## src/rtl/lea_block_byte_serializer.sv

```systemverilog
// Byte serializer for one 128-bit LEA block (16 parallel lanes -> 8-bit valid/ready stream).
// The block is buffered on load, so the next block may load on the edge that takes the current last byte.
module lea_block_byte_serializer #(
    parameter int BYTE_ORDER = 0
) (
    input  logic       CLK,
    input  logic       RST,
    input  logic [7:0] Din0,
    input  logic [7:0] Din1,
    input  logic [7:0] Din2,
    input  logic [7:0] Din3,
    input  logic [7:0] Din4,
    input  logic [7:0] Din5,
    input  logic [7:0] Din6,
    input  logic [7:0] Din7,
    input  logic [7:0] Din8,
    input  logic [7:0] Din9,
    input  logic [7:0] Din10,
    input  logic [7:0] Din11,
    input  logic [7:0] Din12,
    input  logic [7:0] Din13,
    input  logic [7:0] Din14,
    input  logic [7:0] Din15,
    input  logic       in_valid,
    output logic       in_ready,
    output logic [7:0] Dout,
    output logic       out_valid,
    input  logic       out_ready,
    output logic       out_last,
    output logic [7:0] blk_cnt
);

    typedef enum logic {
        IDLE = 1'b0,
        SEND = 1'b1
    } state_t;

    state_t     state_r;
    logic [3:0] idx_r;
    logic [7:0] buf_r [16];
    logic [7:0] din_s [16];
    logic [7:0] ord_s [16];
    logic       load_s;
    logic       xfer_s;
    logic       last_s;

    // Gather the lane ports into an array.
    always_comb begin
        din_s[0]  = Din0;
        din_s[1]  = Din1;
        din_s[2]  = Din2;
        din_s[3]  = Din3;
        din_s[4]  = Din4;
        din_s[5]  = Din5;
        din_s[6]  = Din6;
        din_s[7]  = Din7;
        din_s[8]  = Din8;
        din_s[9]  = Din9;
        din_s[10] = Din10;
        din_s[11] = Din11;
        din_s[12] = Din12;
        din_s[13] = Din13;
        din_s[14] = Din14;
        din_s[15] = Din15;
    end

    // Reorder lanes into transmit order at load, so the buffer is always walked 0..15.
    always_comb begin
        for (int i = 0; i < 16; i++) begin
            if (BYTE_ORDER == 0) begin
                ord_s[i] = din_s[i];
            end else begin
                ord_s[i] = din_s[15 - i];
            end
        end
    end

    assign in_ready = (state_r == IDLE) |
                      ((state_r == SEND) & (idx_r == 4'd15) & out_ready);
    assign load_s   = in_valid & in_ready;
    assign xfer_s   = (state_r == SEND) & out_ready;
    assign last_s   = xfer_s & (idx_r == 4'd15);

    // Main state, buffer and registered output stream.
    always_ff @(posedge CLK) begin
        if (RST) begin
            state_r   <= IDLE;
            idx_r     <= 4'd0;
            Dout      <= 8'h00;
            out_valid <= 1'b0;
            out_last  <= 1'b0;
            for (int i = 0; i < 16; i++) begin
                buf_r[i] <= 8'h00;
            end
        end else if (load_s) begin
            state_r   <= SEND;
            idx_r     <= 4'd0;
            Dout      <= ord_s[0];
            out_valid <= 1'b1;
            out_last  <= 1'b0;
            for (int i = 0; i < 16; i++) begin
                buf_r[i] <= ord_s[i];
            end
        end else if (xfer_s && (idx_r != 4'd15)) begin
            idx_r    <= idx_r + 4'd1;
            Dout     <= buf_r[idx_r + 4'd1];
            out_last <= (idx_r == 4'd14);
        end else if (last_s) begin
            // Dout deliberately keeps the last byte while idle.
            state_r   <= IDLE;
            out_valid <= 1'b0;
            out_last  <= 1'b0;
        end else begin
            state_r <= state_r;
        end
    end

    // Completed-block counter; a block counts only when its last byte is taken.
    always_ff @(posedge CLK) begin
        if (RST) begin
            blk_cnt <= 8'd0;
        end else if (last_s) begin
            blk_cnt <= blk_cnt + 8'd1;
        end else begin
            blk_cnt <= blk_cnt;
        end
    end

endmodule

```

## config.mk

```make
export PLATFORM = asap7
export DESIGN_NAME = lea_block_byte_serializer
export DESIGN_NICKNAME = d
export VERILOG_FILES = /design/src/rtl/lea_block_byte_serializer.sv
export SDC_FILE = /design/constraint.sdc
export NUM_CORES = 1
export LEC_CHECK = 0
export BUFFER_PORTS_ARGS = -buffer_cell BUFx2_ASAP7_75t_R
export CAP_MARGIN = 0
export CELL_PAD_IN_SITES_DETAIL_PLACEMENT = 1
export CELL_PAD_IN_SITES_GLOBAL_PLACEMENT = 1
export CORE_MARGIN = 0.75
export CORE_UTILIZATION = 41
export CORNER = TC
export CTS_BUF_LIST = BUFx2_ASAP7_75t_R
export DETAILED_ROUTE_END_ITERATION = 10
export PLACE_DENSITY_LB_ADDON = 0.1
export SETUP_SLACK_MARGIN = 5.0
export SLEW_MARGIN = 10
export SYNTH_ARGS = -nofsm -noshare
export SYNTH_HDL_FRONTEND = slang
export SYNTH_SLANG_ARGS = --single-unit
```

## constraint.sdc

```tcl
# times in ps, capacitances in fF
create_clock -name CLK -period 330 [get_ports CLK]
set_clock_uncertainty 20 [all_clocks]
set_input_delay 49.5 -clock CLK [delete_from_list [all_inputs] [get_ports CLK]]
set_output_delay 49.5 -clock CLK [all_outputs]
set_load 1 [all_outputs]
```

==> results of run 1 <==
-- placed cells by master, fill, tap and decap left out, types with 5 or more instances in the layout --
| cell | instances |
|---|---|
| DFFHQNx1 | 148 |
| BUFx2 | 492 |
| INVx3 | 7 |
| AOI21x1 | 7 |
| INVx1 | 64 |
| OA21x2 | 15 |
| AO21x1 | 18 |
| INVx2 | 8 |
| AO32x1 | 7 |
| BUFx3 | 26 |
| NAND2x2 | 11 |
| AND2x2 | 15 |
| AO221x1 | 8 |
| OA22x2 | 7 |
| NAND2x1 | 110 |
| OR4x1 | 7 |
| OR3x1 | 63 |
| AOI221x1 | 5 |
| AND3x1 | 12 |
| OA211x2 | 153 |
| OAI21x1 | 5 |
| BUFx6f | 9 |
| NOR2x1 | 8 |
| AOI211x1 | 5 |
-- power by group through the flow --
stage	logic (uW)	clock network, uW	registers (uW)
5_1_grt	297	293	611
2_1_floorplan	153	0	625
4_1_cts	248	278	608
3_5_place_dp	204	0	631
6_report	283	277	609
3_3_place_gp	202	0	631
-- worst reg2reg max path, delay by kind of cell (launching register included) --
kind | cells | stage delay [ps]
buffers and inverters | 3 | 60
and+or+nand+nor | 3 | 121
DFF | 1 | 68
AOI/OAI and AO/OA | 2 | 62
-- metrics by stage --
stage / worst slack, ps / hold WS [ps] / util
final: -13.8 / 6.03 / 0.583
after detailed placement: 15.7 / 33.3 / 0.468
after global routing: -26.2 / -0.0402 / 0.583
after global placement: 21.2 / 32.9 / 0.468
after floorplan: 4.28 / 30.5 / -
after CTS: 1.90 / -12.7 / 0.541
-- area by class of cell --
| class | instances | area (um2) |
|---|---|---|
| clock buffers | 17 | 1.24 |
| inverters | 70 | 3.19 |
| repair buffers | 519 | 40.4 |
| multi-input cells | 480 | 51.4 |
| clock inverters | 14 | 1.08 |
| well taps | 116 | 3.38 |
| fillers | 1902 | 103 |
| flip-flops and latches | 150 | 43.8 |
-- state kept, by name, summed over array words and instances (netlist names) --
register and cells:
Dout 8, state_r 1, blk_cnt 8, out_last 1, idx_r 4, buf_r 128
-- what timing repair did --
item,4_1_cts,5_1_grt
hold endpoints to repair,143,108
hold buffers,208,118
gates cloned,0,0
setup buffers,5,4
resized for setup,4,27
endpoints found under the setup margin,1,86
pin swaps,2,11
-- layer usage --
layer / vias up / GRT usage / share of wire
M5: 0 / 0.0260 / 0.029
M4: 102 / 0.0273 / 0.071
M3: 527 / 0.231 / 0.51
M1: 3673 / - / -
M7: - / 0 / 0
M6: 0 / 0 / 0
M2: 5158 / 0.272 / 0.39
-- kinds of logic (layout without fill, tap and decap cells) --
kind of cell,count (synthesis),count (layout)
AOI/OAI and AO/OA,239,239
and+or+nand+nor,236,236
DFF,150,150
buffers and inverters,141,620
xor gates and xnor gates,5,5
-- worst paths after layout --
| path | end | slack, ps | cells past startpoint |
|---|---|---|---|
| max reg2reg | buf_r[2][2] | -14 | 8 |
| min | buf_r[7][1] | 6 | 4 |
| max | buf_r[2][2] | -14 | 8 |
| min reg2reg | buf_r[0][4] | 33 | 1 |
==> flow_metrics.tcl, run 1 <==
set metrics [dict create \
    core_area_um2 248 \
    rsz0062_at_grt "true" \
    htreeDepth 4 \
    placed_area_um2 116 \
    crit_type "register to register" \
    crit_family "simple AND/OR/NAND/NOR gates" \
    die-area_um2 301 \
    power.share.switching 0.300 \
    hold_start "Din7[1]" \
    clk_pin_slew_worst_paths_ps 42 \
    worstMarginPinSlew_ps 118 \
    synth_xor_area_frac 0.00794 \
    finalWirelength_um 3160 \
    synth_comb_area_leader "compound AO/OA/AOI/OAI gates" \
    syn_area_um2 103 \
    wl_per_cell_um 2.31 \
    crit_fanout 43 \
    gp_routability_congestion 0.580 \
    final_area_um2 144 \
    grt_usage 0.114 \
    critical_path_required_ps 383 \
    grt_start_max_net_pins 58 \
    yosysUniqueCellTypes 36 \
    clkSinkCount 150 \
    grt_first_pass_wirelength_um 4400 \
    p_total_uw 1170 \
    pwr_density_cell_mw_per_mm2 8090 \
    synth_fa_ha_area_frac 0 \
    synth_top_area_frac 0.425 \
    synthArstFlopShare 0 \
    ant_nets 0 \
    port_buffers 150 \
    finalSetupViolCount 43 \
    tns_ps -247 \
    synth_seq_cells 150 \
    die_w_um 17.3 \
    cts_max_path_buffers 2 \
    cp_common_cell "NAND2x2" \
    period_needed_ps 344 \
    startpoint "idx_r[1]" \
    io-pin-count 151 \
    path_cells "OR4x1 > OA21x2 > INVx4 > BUFx3 > NAND2x2 > BUFx16f > NAND2x2 > OA211x2" \
    hold_path_class "input port to register" \
    critPathSlowestCell "DFFHQNx2" \
    max_stage_delay_ps 68 \
    wl_m2_um 1230 \
    synthCells 771 \
    die_y_um 17.3 \
    finalHoldViolations 0 \
    end_kind "register" \
    drv_cap 0 \
    violations "negative setup slack" \
    critPathBufInv 3 \
    drt_first_pass_iters 4 \
    dp_hpwl_um 1930 \
    wl_m4_um 226 \
    power.internal_uw 818 \
    timing.slew.headroom 0.632 \
    finalNetCount 1370 \
    maxSlewViolCount 0 \
    cts_root_buf "BUFx2" \
    viasPerCell 6.93 \
    numCtsBuffers 17 \
    clock.fmax_mhz 2910 \
    yosysMostFrequentCell "OA211x2" \
    rows 58 \
    insertion_delay_ps 89 \
    initial_core_util 0.415 \
    place_inst 1000 \
    antenna_cells 0 \
    r2r-start "idx_r[1]" \
    ys_seq_area_frac 0.425 \
    synth-simple-area-share 0.204 \
    grt_pass1_vias 8681 \
    cp-start-kind "register" \
    synth-compound-area-share 0.280 \
    routed-wl-m3_um 1610 \
    cts_tree "done" \
    status "finished, violations left" \
    switchingPower_uw 351 \
    synth.net_count 903 \
    drtIter0Drc 272 \
    ys_top_cells_by_area "DFFHQNx1 (43%), OA211x2 (17%), NAND2x1 (10%)" \
    setup_ws_ps -13.8 \
    crit_arrival_ps 397 \
    p_leak_uw 0.128 \
    final_cell_count_no_fill 1366 \
    area_growth_pct 40.4 \
    yosysWarnings 1 \
    ys.flop_type "DFFHQNx1" \
    syn_area_per_cell_um2 0.133 \
    min_period_over_period 1.04 \
    clockPowerShare 0.237 \
    vias 9460 \
    power_frac_comb 0.242 \
    ir_drop_uv 3710 \
    yosys.area.top_type "DFFHQNx1" \
    drive_above_1_share 0.618 \
    seq_power_share 0.521 \
    synth_common_cells "OA211x2 (153), DFFHQNx1 (150), NAND2x1 (120)" \
    grt_overflow_total 0 \
    drc 0 \
]
Note: power is estimated with default switching activity, not from simulation.
==> run 2: changes to the inputs <==
--- a/config.mk
+++ b/config.mk
@@ -16,6 +16,7 @@
 export DETAILED_ROUTE_END_ITERATION = 10
 export PLACE_DENSITY_LB_ADDON = 0.1
 export SETUP_SLACK_MARGIN = 5.0
+export SKIP_CTS_REPAIR_TIMING = 1
 export SLEW_MARGIN = 10
 export SYNTH_ARGS = -nofsm -noshare
 export SYNTH_HDL_FRONTEND = slang
==> run 2 against run 1 <==
The flow finishes with violations (negative hold slack, negative setup slack). Utilization fell by 3.3 points. First-iteration DRC count is 21% lower. Clock power is essentially flat. Critical path type unchanged. Critical endpoint is now buf_r[11][1]. Highest routed layer unchanged.
==> flow_metrics.tcl, run 2 (same netlist as run 1, synthesis figures left out) <==
set metrics [dict create \
    dp_hpwl_um 1930 \
    port_buffers 150 \
    pwr_density_cell_mw_per_mm2 8390 \
    finalHoldViolations 47 \
    gp_routability_congestion 0.580 \
    critical_path_required_ps 383 \
    grt_start_max_net_pins 58 \
    grt_use_m2 0.262 \
    power.internal_uw 800 \
    drt_first_pass_iters 4 \
    end_kind "register" \
    io-pin-count 151 \
    core_area_um2 248 \
    finalSetupViolCount 21 \
    ant_nets 0 \
    grt-busiest-layer "M2" \
    status "finished, violations left" \
    hold_path_class "input port to register" \
    drv_cap 0 \
    area_growth_pct 32.4 \
    timing.slew.headroom 0.655 \
    top_register "buf_r" \
    grt_overflow_total 0 \
    viasPerCell 7.14 \
    antenna_cells 0 \
    clkSinkCount 150 \
    grt_usage 0.105 \
    finalNetCount 1252 \
    clock.fmax_mhz 2850 \
    maxSlewViolCount 0 \
    p_leak_uw 0.120 \
    m4_usage 0.0294 \
    setup_ws_ps -20.4 \
    worstMarginPinSlew_ps 111 \
    switchingPower_uw 342 \
    htreeDepth 4 \
    ir_drop_uv 3730 \
    period_needed_ps 350 \
    violations "negative hold slack, negative setup slack" \
    top_regs "buf_r: 128 flops, Dout: 8 flops, blk_cnt: 8 flops" \
    largest_reg_flops 128 \
    finalWirelength_um 2890 \
    die_y_um 17.3 \
    power.share.switching 0.299 \
    drive_above_1_share 0.579 \
    wl_per_cell_um 2.32 \
    max_stage_delay_ps 70 \
    critPathSlowestCell "DFFHQNx2" \
    final_common_cell "BUFx2" \
    rows 58 \
    mostFrequentLayoutCells "BUFx2 (375), OA211x2 (153), DFFHQNx1 (148)" \
    cts_root_buf "BUFx2" \
    clockPowerShare 0.241 \
    crit_arrival_ps 403 \
    final_util 0.550 \
    drc 0 \
    clk_pin_slew_worst_paths_ps 42 \
    rsz0062_at_grt "true" \
    seq_power_share 0.533 \
    min_period_over_period 1.06 \
    drtIter0Drc 215 \
    cts_max_path_buffers 2 \
    vias 8908 \
    cts_tree "done" \
    crit_type "register to register" \
    power_frac_comb 0.226 \
    grt_first_pass_wirelength_um 3970 \
    insertion_delay_ps 90 \
    initial_core_util 0.415 \
    holdWs_ps -10.4 \
    die_w_um 17.3 \
    numCtsBuffers 17 \
    path_cells "OR4x1 > OA21x2 > INVx4 > BUFx3 > NAND2x2 > BUFx16f > NAND2x1 > OA211x2" \
    crit_fanout 57 \
    grt_pass1_vias 7533 \
    die-area_um2 301 \
    tns_ps -247 \
    grt_use_m3 0.195 \
    cp-start-kind "register" \
]
## run 2: changes by cell type in the layout (fill, tap and decap cells not counted), sizes merged
cell  change
BUF     -118
## run 2: per-stage QoR
stage	std cells	worst slack, ps	total power [uW]	instance area, um2	hold slack (ps)
after floorplan	771	4.28	778	103	30.5
after global placement	1000	21.2	833	116	32.9
after CTS	1031	-15.1	1090	118	-38.8
final	1248	-20.4	1140	136	-10.4
after global routing	1248	-12.1	1170	136	-16.9
after detailed placement	1000	15.7	834	116	33.3
## run 2: worst max-delay path, delay by kind of cell, from the launching register on
| family | cells | cell delay [ps] |
|---|---|---|
| AO/OA/AOI/OAI | 2 | 63 |
| flip-flops | 1 | 70 |
| buffers and inverters | 3 | 62 |
| AND/OR/NAND/NOR | 3 | 88 |
## run 2: layer usage
layer	wire length, um	share of wire	vias to the layer above
M2	1220	0.42	4899
M5	73	0.025	0
M1	-	-	3437
M7	0	0	-
M3	1410	0.49	472
M6	0	0	0
M4	186	0.064	100
## run 2: power by group through the flow
| stage | clock network [uW] | registers (uW) | logic, uW |
|---|---|---|---|
| 2_1_floorplan | 0 | 625 | 153 |
| 5_1_grt | 293 | 611 | 270 |
| 3_3_place_gp | 0 | 631 | 202 |
| 6_report | 276 | 609 | 258 |
| 3_5_place_dp | 0 | 631 | 204 |
| 4_1_cts | 278 | 608 | 205 |
## run 2: area by class of cell
class,count,area (um2)
Multi-Input combinational cell,480,51.6
Fill cell,1808,112
Timing Repair Buffer,401,32.0
Inverter,70,3.18
Sequential cell,150,43.8
Tap cell,116,3.38
Clock inverter,14,1.08
Clock buffer,17,1.24
## run 2: final timing paths
check                   start            to  slack (ps)  depth (start not counted)
hold / removal        Din7[5]   buf_r[7][5]         -10                          3
hold reg to reg   buf_r[0][4]   buf_r[0][4]          33                          1
setup / recovery     idx_r[1]  buf_r[11][1]         -20                          8
setup reg to reg     idx_r[1]  buf_r[11][1]         -20                          8
